==> src/rtl/badvaddr_bank_if.sv <==
// badvaddr_bank_if
//   Bundle of the fault-reporting and handler-side signals of badvaddr_bank.
//   master : pipeline/handler side (drives strobes, addresses, ack and pop)
//   slave  : badvaddr_bank itself (drives architectural value and history view)
//   Signals:
//     addr_err   [NSRC]      per-source address-error strobe
//     badvaddr_p [NSRC*AW]   packed fault addresses, source i at [i*AW +: AW]
//     exc_ack                handler return, releases lock and clears overflow
//     r_h                    handler pop of the history head
//     read_data  [AW]        architectural BadVAddr
//     cap_src    [SW]        source index of read_data
//     locked                 BadVAddr held until exc_ack
//     hist_data  [AW]        history head address (0 when empty)
//     hist_src   [SW]        history head source (0 when empty)
//     hist_valid             history non-empty
//     hist_count [CW]        entries held, 0..DEPTH
//     overflow               sticky: a fault was dropped on a full history
interface badvaddr_bank_if #(
    parameter int AW    = 32,
    parameter int NSRC  = 3,
    parameter int DEPTH = 4
);
    localparam int SW = (NSRC > 1) ? $clog2(NSRC) : 1;
    localparam int CW = $clog2(DEPTH + 1);

    logic [NSRC-1:0]    addr_err;
    logic [NSRC*AW-1:0] badvaddr_p;
    logic               exc_ack;
    logic               r_h;
    logic [AW-1:0]      read_data;
    logic [SW-1:0]      cap_src;
    logic               locked;
    logic [AW-1:0]      hist_data;
    logic [SW-1:0]      hist_src;
    logic               hist_valid;
    logic [CW-1:0]      hist_count;
    logic               overflow;

    modport master (
        output addr_err, badvaddr_p, exc_ack, r_h,
        input  read_data, cap_src, locked, hist_data, hist_src,
               hist_valid, hist_count, overflow
    );

    modport slave (
        input  addr_err, badvaddr_p, exc_ack, r_h,
        output read_data, cap_src, locked, hist_data, hist_src,
               hist_valid, hist_count, overflow
    );
endinterface

==> src/rtl/badvaddr_bank.sv <==
// badvaddr_bank
//   Multi-source BadVAddr register. The lowest-indexed faulting source wins,
//   its address is latched into read_data and held (locked) until the handler
//   acknowledges with exc_ack. Every winning fault is also pushed into a
//   DEPTH-entry history FIFO which the handler drains with r_h.
//   Ports:
//     clk   rising-edge clock
//     rst   asynchronous active-low reset
//     bus   badvaddr_bank_if.slave (strobes, addresses, ack/pop, outputs)
module badvaddr_bank #(
    parameter int AW    = 32,
    parameter int NSRC  = 3,
    parameter int DEPTH = 4
) (
    input  logic              clk,
    input  logic              rst,
    badvaddr_bank_if.slave    bus
);
    localparam int SW = (NSRC > 1) ? $clog2(NSRC) : 1;
    localparam int CW = $clog2(DEPTH + 1);
    localparam int PW = $clog2(DEPTH);

    typedef enum logic {
        ST_UNLOCKED = 1'b0,
        ST_LOCKED   = 1'b1
    } state_t;

    // Lowest set bit of the strobe vector.
    function automatic logic [SW-1:0] first_set(input logic [NSRC-1:0] vec);
        logic [SW-1:0] idx;
        idx = {SW{1'b0}};
        for (int i = NSRC - 1; i >= 0; i--) begin
            if (vec[i]) begin
                idx = SW'(i);
            end else begin
                idx = idx;
            end
        end
        return idx;
    endfunction

    state_t          state_r;
    logic [AW-1:0]   read_data_r;
    logic [SW-1:0]   cap_src_r;
    logic            locked_r;
    logic            overflow_r;
    logic [PW-1:0]   wr_ptr_r;
    logic [PW-1:0]   rd_ptr_r;
    logic [CW-1:0]   count_r;
    logic [AW-1:0]   mem_addr_r [DEPTH];
    logic [SW-1:0]   mem_src_r  [DEPTH];

    logic            any_err_s;
    logic [SW-1:0]   win_src_s;
    logic [AW-1:0]   win_addr_s;
    logic            full_s;
    logic            empty_s;
    logic            pop_s;
    logic            push_ok_s;
    logic            drop_s;

    // Winner selection and FIFO handshake decode.
    always_comb begin
        any_err_s  = |bus.addr_err;
        win_src_s  = first_set(bus.addr_err);
        win_addr_s = bus.badvaddr_p[int'(win_src_s) * AW +: AW];
        full_s     = (count_r == CW'(DEPTH));
        empty_s    = (count_r == {CW{1'b0}});
        // A pop on an empty FIFO is ignored, even if a push lands the same cycle.
        pop_s      = bus.r_h & ~empty_s;
        // A full FIFO still accepts a push when a pop frees the head slot.
        push_ok_s  = any_err_s & (~full_s | pop_s);
        drop_s     = any_err_s & full_s & ~pop_s;
    end

    // History FIFO storage, wrapping pointers and occupancy count.
    always_ff @(posedge clk or negedge rst) begin
        if (!rst) begin
            wr_ptr_r <= {PW{1'b0}};
            rd_ptr_r <= {PW{1'b0}};
            count_r  <= {CW{1'b0}};
            for (int i = 0; i < DEPTH; i++) begin
                mem_addr_r[i] <= {AW{1'b0}};
                mem_src_r[i]  <= {SW{1'b0}};
            end
        end else begin
            if (push_ok_s) begin
                mem_addr_r[wr_ptr_r] <= win_addr_s;
                mem_src_r[wr_ptr_r]  <= win_src_s;
                wr_ptr_r             <= wr_ptr_r + PW'(1);
            end else begin
                wr_ptr_r <= wr_ptr_r;
            end
            if (pop_s) begin
                rd_ptr_r <= rd_ptr_r + PW'(1);
            end else begin
                rd_ptr_r <= rd_ptr_r;
            end
            case ({push_ok_s, pop_s})
                2'b10:   count_r <= count_r + CW'(1);
                2'b01:   count_r <= count_r - CW'(1);
                default: count_r <= count_r;
            endcase
        end
    end

    // Sticky overflow; a same-cycle drop wins over the clearing ack.
    always_ff @(posedge clk or negedge rst) begin
        if (!rst) begin
            overflow_r <= 1'b0;
        end else if (drop_s) begin
            overflow_r <= 1'b1;
        end else if (bus.exc_ack) begin
            overflow_r <= 1'b0;
        end else begin
            overflow_r <= overflow_r;
        end
    end

    // Lock FSM with the architectural BadVAddr value as registered outputs.
    always_ff @(posedge clk or negedge rst) begin
        if (!rst) begin
            state_r     <= ST_UNLOCKED;
            locked_r    <= 1'b0;
            read_data_r <= {AW{1'b0}};
            cap_src_r   <= {SW{1'b0}};
        end else begin
            case (state_r)
                ST_UNLOCKED: begin
                    if (any_err_s) begin
                        state_r     <= ST_LOCKED;
                        locked_r    <= 1'b1;
                        read_data_r <= win_addr_s;
                        cap_src_r   <= win_src_s;
                    end else begin
                        state_r  <= ST_UNLOCKED;
                        locked_r <= 1'b0;
                    end
                end
                ST_LOCKED: begin
                    if (any_err_s && bus.exc_ack) begin
                        // Release and immediate re-capture in one cycle.
                        state_r     <= ST_LOCKED;
                        locked_r    <= 1'b1;
                        read_data_r <= win_addr_s;
                        cap_src_r   <= win_src_s;
                    end else if (bus.exc_ack) begin
                        state_r  <= ST_UNLOCKED;
                        locked_r <= 1'b0;
                    end else begin
                        state_r  <= ST_LOCKED;
                        locked_r <= 1'b1;
                    end
                end
                default: begin
                    state_r  <= ST_UNLOCKED;
                    locked_r <= 1'b0;
                end
            endcase
        end
    end

    assign bus.read_data  = read_data_r;
    assign bus.cap_src    = cap_src_r;
    assign bus.locked     = locked_r;
    assign bus.overflow   = overflow_r;
    assign bus.hist_count = count_r;
    assign bus.hist_valid = ~empty_s;
    // Head is read straight from storage and masked to zero when empty.
    assign bus.hist_data  = empty_s ? {AW{1'b0}} : mem_addr_r[rd_ptr_r];
    assign bus.hist_src   = empty_s ? {SW{1'b0}} : mem_src_r[rd_ptr_r];

endmodule

==> src/flat_wrapper.sv <==
// flat-port wrapper written by rule: the top's interface ports become plain ports
module badvaddr_bank_flat 
#(
    parameter int AW    = 32,
    parameter int NSRC  = 3,
    parameter int DEPTH = 4
)
  (clk, rst, bus_addr_err, bus_badvaddr_p, bus_exc_ack, bus_r_h, bus_read_data, bus_cap_src, bus_locked, bus_hist_data, bus_hist_src, bus_hist_valid, bus_hist_count, bus_overflow);
  badvaddr_bank_if #(.AW(AW), .NSRC(NSRC), .DEPTH(DEPTH)) bus_i ();
  input  logic clk;
  input  logic rst;
  input wire logic [$bits(bus_i.addr_err)-1:0] bus_addr_err;
  input wire logic [$bits(bus_i.badvaddr_p)-1:0] bus_badvaddr_p;
  input wire logic [$bits(bus_i.exc_ack)-1:0] bus_exc_ack;
  input wire logic [$bits(bus_i.r_h)-1:0] bus_r_h;
  output wire logic [$bits(bus_i.read_data)-1:0] bus_read_data;
  output wire logic [$bits(bus_i.cap_src)-1:0] bus_cap_src;
  output wire logic [$bits(bus_i.locked)-1:0] bus_locked;
  output wire logic [$bits(bus_i.hist_data)-1:0] bus_hist_data;
  output wire logic [$bits(bus_i.hist_src)-1:0] bus_hist_src;
  output wire logic [$bits(bus_i.hist_valid)-1:0] bus_hist_valid;
  output wire logic [$bits(bus_i.hist_count)-1:0] bus_hist_count;
  output wire logic [$bits(bus_i.overflow)-1:0] bus_overflow;
  assign bus_i.addr_err = bus_addr_err;
  assign bus_i.badvaddr_p = bus_badvaddr_p;
  assign bus_i.exc_ack = bus_exc_ack;
  assign bus_i.r_h = bus_r_h;
  assign bus_read_data = bus_i.read_data;
  assign bus_cap_src = bus_i.cap_src;
  assign bus_locked = bus_i.locked;
  assign bus_hist_data = bus_i.hist_data;
  assign bus_hist_src = bus_i.hist_src;
  assign bus_hist_valid = bus_i.hist_valid;
  assign bus_hist_count = bus_i.hist_count;
  assign bus_overflow = bus_i.overflow;
  badvaddr_bank #(.AW(AW), .NSRC(NSRC), .DEPTH(DEPTH)) u_core (.clk(clk), .rst(rst), .bus(bus_i));
endmodule
==> config.mk <==
export PLATFORM = asap7
export DESIGN_NAME = badvaddr_bank_flat
export DESIGN_NICKNAME = d
export VERILOG_FILES = /design/src/rtl/badvaddr_bank_if.sv /design/src/rtl/badvaddr_bank.sv /design/src/flat_wrapper.sv
export SDC_FILE = /design/constraint.sdc
export NUM_CORES = 1
export LEC_CHECK = 0
export BUFFER_PORTS_ARGS = -buffer_cell BUFx4_ASAP7_75t_R
export CELL_PAD_IN_SITES_DETAIL_PLACEMENT = 0
export CELL_PAD_IN_SITES_GLOBAL_PLACEMENT = 1
export CORE_MARGIN = 2
export CORE_UTILIZATION = 46
export CORNER = TC
export CTS_BUF_LIST = BUFx4_ASAP7_75t_R BUFx8_ASAP7_75t_R BUFx16f_ASAP7_75t_R
export DETAILED_ROUTE_END_ITERATION = 10
export HOLD_SLACK_MARGIN = 12.0
export PLACE_DENSITY = 0.92
export SLEW_MARGIN = 25
export SYNTH_ARGS = -nofsm -noshare
export SYNTH_HDL_FRONTEND = slang
export SYNTH_SLANG_ARGS = --single-unit
==> constraint.sdc <==
# times in ps, capacitances in fF
create_clock -name clk -period 300 [get_ports clk]
set_clock_uncertainty 10 [all_clocks]
set_input_delay 30 -clock clk [delete_from_list [all_inputs] [get_ports clk]]
set_output_delay 30 -clock clk [all_outputs]
set_load 5 [all_outputs]
==> metrics, run 1 <==
vias in the first global route=11.4k; CTS tree=built; Ys Warns=1; Core ar.=303 um^2; xor and xnor area share after synthesis=0.448%; RSZ-0062 raised after global routing=yes; total track usage=10.4%; worst-case reg-to-reg path depth=7; total die area=469 um^2; DR WL/cell=2.28 um; row count=64; fmax=2680 MHz; Leak=150 nW; max incr delay on CP=60 ps; Area Growth Syn to Fin=40.9%; worst path bufs/invs=4; most instantiated cells after synthesis=179 x DFFASRHQNx1, 168 x AO21x1, 146 x INVx1, 106 x NOR2x1, 103 x NAND2x1; Seq/Total Area, Yosys=47.3%; count of input and output buffers=176; failing checks=negative setup slack; First DRT Iteration DRCs=329; Async SR Flop Fraction=100%; syn_area_per_cell=0.139 um^2; crit path kind=register to primary output; mapped cell area=143 um^2; Clock Path Buffers=2; Die W=21.7 um; post-synth top area cell=DFFASRHQNx1; Reg2Reg Setup Slack=4 ps; first-pass GRT wire length=6.16 mm; CTS buffer count=17; Die H=21.7 um; share of post-route cells with drive strength above 1=45.6%; PwrDens=25000 nW/um^2; CP arrival=333 ps; WHS Path Cells=6; startpoint types=register; global route overflow=0; Initial Util=47.3%; CP max stage cell=DFFASRHQNx1; post-synth top area share=47.3%; Post-Layout Cell Count=1769; Max Cap Viol=0; htree depth=4; Cell Count Post-Placement=1468; final worst slack=-72.8 ps; Adder-Cell Fraction of Synth Area=0%; CP startpoint=u_core.rd_ptr_r[0]; FF-to-FF End=u_core.mem_addr_r[109]; hold path startpoint=bus_addr_err[1]; worst skew pair latency=109 ps; antenna viol nets, final=0; Critical R2R Launch=u_core.bus.hist_count[2]; most frequent CP cell=BUFx6f; clock sink total=179; number of diodes=0; Pwr Total=5.04 mW; Max VDD drop=12600 uV; count leader, synth=DFFASRHQNx1; clk root buf=BUFx4; DRC viols=0; min cycle time layout=373 ps; critical path endpoint category=primary output; main combinational cell family by area after synthesis=compound AO/OA/AOI/OAI gates; WL M2=1.29 mm; Hold WS=15.1 ps; largest net degree at the start of global routing=56; io pins=177; synth unique cells=27; Top Family by Delay on Critical Path=buffers and inverters; Final Hold Viols=0; post-synthesis compound-gate area fraction=28.1%; Routed WL=4.03 mm; cell count after synthesis=1031; switch share=38.4%; Slew @ Worst Pin=112 ps; vias=12.3k; cell-by-cell trace of the critical path=BUFx6f -> INVx8 -> BUFx16f -> NAND2x1 -> OA211x2 -> OA21x2 -> BUFx6f; sw power=1.93 mW; M4 routed WL=601 um; Tcrit/Tclk final=124%; Combinational Power Share=58.9%; Seq pwr share=26.3%; Final #Nets=1731; Worst Path Max Fanout=8; vias per cell=6.95; WP data required=260 ps; internal power=3.11 mW; top_reg_cell synth=DFFASRHQNx1; Simple-Gate Fraction of Synth Area=14.4%; largest cells by area after synthesis=DFFASRHQNx1 47%, AO21x1 10%, OA21x2 7.3%; status=complete, but fails checks; register bit total from synthesis=179; worst hold path class=input port to register; Final Max Slew Viols=0; M3 wire length=2.00 mm; setup tns final=-2387 ps; Detail Placement HPWL=2.45 mm; Max-Slew Margin vs Limit=64.9%; Worst Hold End=u_core.bus.overflow; endpoints failing setup=35; CTS clk-pin slew, worst paths=18 ps; gpl congestion=0.565; DRT Pass-1 Iters=4; part of the power in the clock network=14.7%
==> state kept, by name, indices dropped and copies added (netlist names) <==
signal	cells
u_core.bus.cap_src	2
u_core.bus.hist_count	3
u_core.bus.overflow	1
u_core.bus.read_data	32
u_core.mem_addr_r	128
u_core.mem_src_r	8
u_core.rd_ptr_r	2
u_core.state_r	1
u_core.wr_ptr_r	2
==> layout by cell type (no fill, tap or decap), types with 4 or more instances in the layout <==
cell type,synthesis,final
BUFx2,59,249
DFFASRHQNx1,179,179
TIEHIx1,1,179
AO21x1,168,168
BUFx4,0,143
INVx1,146,141
NOR2x1,106,106
OA21x2,102,102
NAND2x1,103,97
OA211x2,74,74
BUFx6f,11,52
OA222x2,32,32
BUFx3,12,24
BUFx16f,0,19
BUFx12f,2,10
NAND2x2,2,8
AND3x1,7,7
OR3x1,6,6
INVx5,0,5
INVx2,0,4
XNOR2x2,4,4
BUFx10,0,4
==> cell families (layout without fill, tap and decap cells) <==
family | Yosys count | after routing
AO/OA/AOI/OAI | 383 | 383
AND/OR/NAND/NOR | 233 | 233
buffers and inverters | 231 | 663
flip-flops | 179 | 179
XOR/XNOR | 4 | 4
other | 1 | 179
==> routing by layer <==
layer | up-vias | part of all wire (%) | track usage, %
M7 | - | 0 | 0
M6 | 0 | 0 | 0
M5 | 0 | 3.4 | 2.41
M4 | 153 | 15 | 3.60
M3 | 1068 | 50 | 21.7
M2 | 6608 | 32 | 22.7
M1 | 4463 | - | -
==> metrics by stage <==
stage	setup slack [ps]	cell area (um^2)	util, %
4_1_cts	-71.6	201	66.1
5_1_grt	-80.8	202	66.6
2_1_floorplan	7.73	151	-
3_3_place_gp	24.1	170	56.2
6_report	-72.8	202	66.6
3_5_place_dp	22.6	170	56.2
==> final cells by class <==
type | instances | area [um^2]
clock buffers | 20 | 5.61
repair buffers | 485 | 46.9
tie cells | 179 | 7.83
flip-flops and latches | 179 | 67.9
multi-input cells | 620 | 61.9
inverters | 146 | 6.56
well taps | 128 | 3.73
fillers | 1486 | 101
clock inverters | 12 | 1.63
==> what timing repair did <==
action	4_1_cts	5_1_grt
hold endpoints to repair	354	25
pin swaps	0	6
cloned	9	0
gates resized for setup	109	7
setup buffers	6	4
endpoints found under the setup margin	36	62
hold buffers	246	3
==> worst min-delay path, stage by stage <==
cell     delay (ps)
BUFx2            15
BUFx4            27
NOR3x1           24
OR3x1            25
OAI21x1           9
BUFx2            18
==> how the worst max path moves through the flow <==
| stage | end | slack (ps) | cells after the start |
|---|---|---|---|
| 6_report | bus_hist_data[27] | -73 | 7 |
| 5_1_grt | bus_hist_src[1] | -81 | 5 |
| 4_1_cts | bus_hist_data[27] | -72 | 7 |
| 3_5_place_dp | u_core.mem_addr_r[72] | 23 | 6 |
| 3_3_place_gp | bus_hist_data[26] | 24 | 6 |
| 2_1_floorplan | bus_hist_data[15] | 8 | 7 |
==> power by group through the flow <==
stage	Combinational (mW)	Sequential, mW	Clock (mW)
global placement	2.51	1.33	0
floorplan	2.03	1.32	0
CTS	2.94	1.32	0.745
finish	2.97	1.33	0.743
global route	3.08	1.34	0.767
detailed placement	2.53	1.34	0
Power figures use the tool's default switching activity.
==> inputs of run 2 (changes only) <==
Settings changed: BUFFER_PORTS_ARGS -buffer_cell BUFx4_ASAP7_75t_R to unset, CORE_MARGIN 2 to 1.2, CORE_UTILIZATION 46 to 55, DONT_BUFFER_PORTS set to 1, PLACE_DENSITY 0.92 to 0.95.
Clock period 300 ps to 450 ps, I/O delays scaled along.
==> metrics, run 2 (same netlist as run 1, synthesis figures left out) <==
status=finished clean (was complete, but fails checks); worst hold path class=input port to register (unchanged); Final Max Slew Viols=0 (unchanged); CTS tree=built (unchanged); Leak=116 nW (was 150 nW); placed cell area=148 um^2 (was 170 um^2); First DRT Iteration DRCs=283 (was 329); CP max stage cell=DFFASRHQNx1 (unchanged); Max Cap Viol=0 (unchanged); Top Family by Delay on Critical Path=buffers and inverters (unchanged); startpoint types=register (unchanged); part of the power in the clock network=17.3% (was 14.7%); cell-by-cell trace of the critical path=BUFx6f -> BUFx16f -> BUFx16f -> OA211x2 -> OA21x2 (was BUFx6f -> INVx8 -> BUFx16f -> NAND2x1 -> OA211x2 -> OA21x2 -> BUFx6f); Initial Util=55.9% (was 47.3%); Design Area, Final=177 um^2 (was 202 um^2); vias per cell=7.25 (was 6.95); Routed WL=3.49 mm (was 4.03 mm); Slew @ Worst Pin=226 ps (was 112 ps); min cycle time layout=446 ps; worst path bufs/invs=3 (was 4); Crit path depth=5 (was 7); Reg2Reg Setup Slack=98 ps (was 4 ps); Tcrit/Tclk final=99.1%; vias in the first global route=10.3k (was 11.4k); switch share=40.8% (was 38.4%); hold path startpoint=bus_badvaddr_p[85] (was bus_addr_err[1]); Critical R2R Launch=u_core.bus.hist_count[0] (was u_core.bus.hist_count[2]); most common cell after layout, fill and taps aside=BUFx2 (unchanged); DR WL/cell=2.26 um (was 2.28 um); FF-to-FF End=u_core.mem_addr_r[109] (unchanged); Worst Hold End=u_core.mem_addr_r[21] (was u_core.bus.overflow); PwrDens=16600 nW/um^2 (was 25000 nW/um^2); clock sink total=179 (unchanged); internal power=1.73 mW (was 3.11 mW); global route overflow=0 (unchanged); max incr delay on CP=71 ps (was 60 ps); Combinational Power Share=52.4% (was 58.9%); Max-Slew Margin vs Limit=29.3% (was 64.9%); Die H=18.5 um (was 21.7 um); sw power=1.20 mW (was 1.93 mW); Core ar.=256 um^2 (was 303 um^2); number of diodes=0 (unchanged); share of post-route cells with drive strength above 1=36.9% (was 45.6%); total track usage=12.0% (was 10.4%); Worst Path Max Fanout=32 (was 8); CP arrival=391 ps (was 333 ps); max FFs per register=128 (unchanged); fmax=2240 MHz; WP data required=395 ps (was 260 ps); worst-case reg-to-reg path depth=6 (was 7); Seq pwr share=30.2% (was 26.3%); endpoints failing setup=0 (was 35); total die area=344 um^2 (was 469 um^2); setup tns final=0 ps (was -2387 ps); largest net degree at the start of global routing=180 (was 56); clk root buf=BUFx4 (unchanged); vias=11.2k (was 12.3k); DRC viols=0 (unchanged); DRT Pass-1 Iters=4 (unchanged); worst skew pair latency=109 ps (about the same); Area Growth Syn to Fin=23.3% (was 40.9%); count of input and output buffers=0 (was 176); largest register by flop count=u_core.mem_addr_r (unchanged); gpl congestion=0.532 (was 0.565); most frequent cells in the layout=252 x BUFx2, 179 x DFFASRHQNx1, 179 x TIEHIx1 (was 249 x BUFx2, 179 x DFFASRHQNx1, 179 x TIEHIx1); Final #Nets=1518 (was 1731); CTS buffer count=17 (unchanged); RSZ-0062 raised after global routing=yes (unchanged); Final Hold Viols=0 (unchanged); Clock Path Buffers=2 (unchanged); Max VDD drop=7310 uV (was 12600 uV); row count=59 (was 64); htree depth=4 (unchanged); crit path kind=register to primary output (unchanged); post-CTS setup buffers=0 (was 6); Pwr Total=2.93 mW (was 5.04 mW); Detail Placement HPWL=1.97 mm (was 2.45 mm); first-pass GRT wire length=5.33 mm (was 6.16 mm); critical path endpoint category=primary output (unchanged); WHS Path Cells=6 (unchanged); most frequent CP cell=BUFx16f (was BUFx6f); CTS clk-pin slew, worst paths=15 ps (was 18 ps); antenna viol nets, final=0 (unchanged); io pins=177 (unchanged); Die W=18.5 um (was 21.7 um)
==> run 2: worst max-delay path by stage <==
stage          slack, ps                 to                startpoint
6_report               4  bus_hist_data[10]        u_core.rd_ptr_r[0]
3_3_place_gp         117   bus_hist_data[0]  u_core.bus.hist_count[2]
3_5_place_dp         113  bus_hist_data[10]  u_core.bus.hist_count[2]
2_1_floorplan        134  bus_hist_data[15]        u_core.rd_ptr_r[0]
4_1_cts                9   bus_hist_data[8]        u_core.rd_ptr_r[0]
5_1_grt             -0.9  bus_hist_data[22]        u_core.rd_ptr_r[0]
==> run 2: stage by stage <==
step	hold WS [ps]	worst slack [ps]	cells	utilization (%)
CTS	12.0	8.67	1524	67.8
detailed placement	21.6	113	1256	57.9
finish	13.6	4.01	1546	69.0
global placement	22.3	117	1256	57.9
global route	12.2	-0.908	1546	69.0
floorplan	13.8	134	1209	-
==> run 2: cell type report <==
class	count	area, um^2
multi-input combinational	620	61.5
tie	179	7.83
timing repair buffer	272	21.6
tap	118	3.44
inverter	146	6.44
clock inverter	14	2.68
clock buffer	18	5.41
fill	1217	79.5
sequential	179	67.9
==> run 2: worst reg2reg max path: cells and delay by family, from the launching register on <==
| family | cells | stage delay, ps |
|---|---|---|
| buf+inv | 2 | 80 |
| flops | 1 | 77 |
| compound gates | 2 | 114 |
| simple gates | 2 | 61 |
==> run 2: power by group through the flow <==
stage               Combinational [mW]  Clock, mW  Sequential, mW
finish                            1.54      0.508           0.885
global route                      1.60      0.526           0.895
CTS                               1.51      0.509           0.884
detailed placement                1.41          0           0.893
global placement                  1.40          0           0.893
floorplan                         1.35          0           0.879
==> run 2: what timing repair did <==
action	CTS	global route
hold endpoints to repair	353	74
endpoints found under the setup margin	10	19
hold buffers	236	18
pin swaps	0	0
==> run 2: metal layers <==
metal	wire length, um	GRT usage, %
M2	1130	27.8
M3	1720	24.4
M4	482	3.55
M5	157	3.48
M6	0	0
M7	0	0
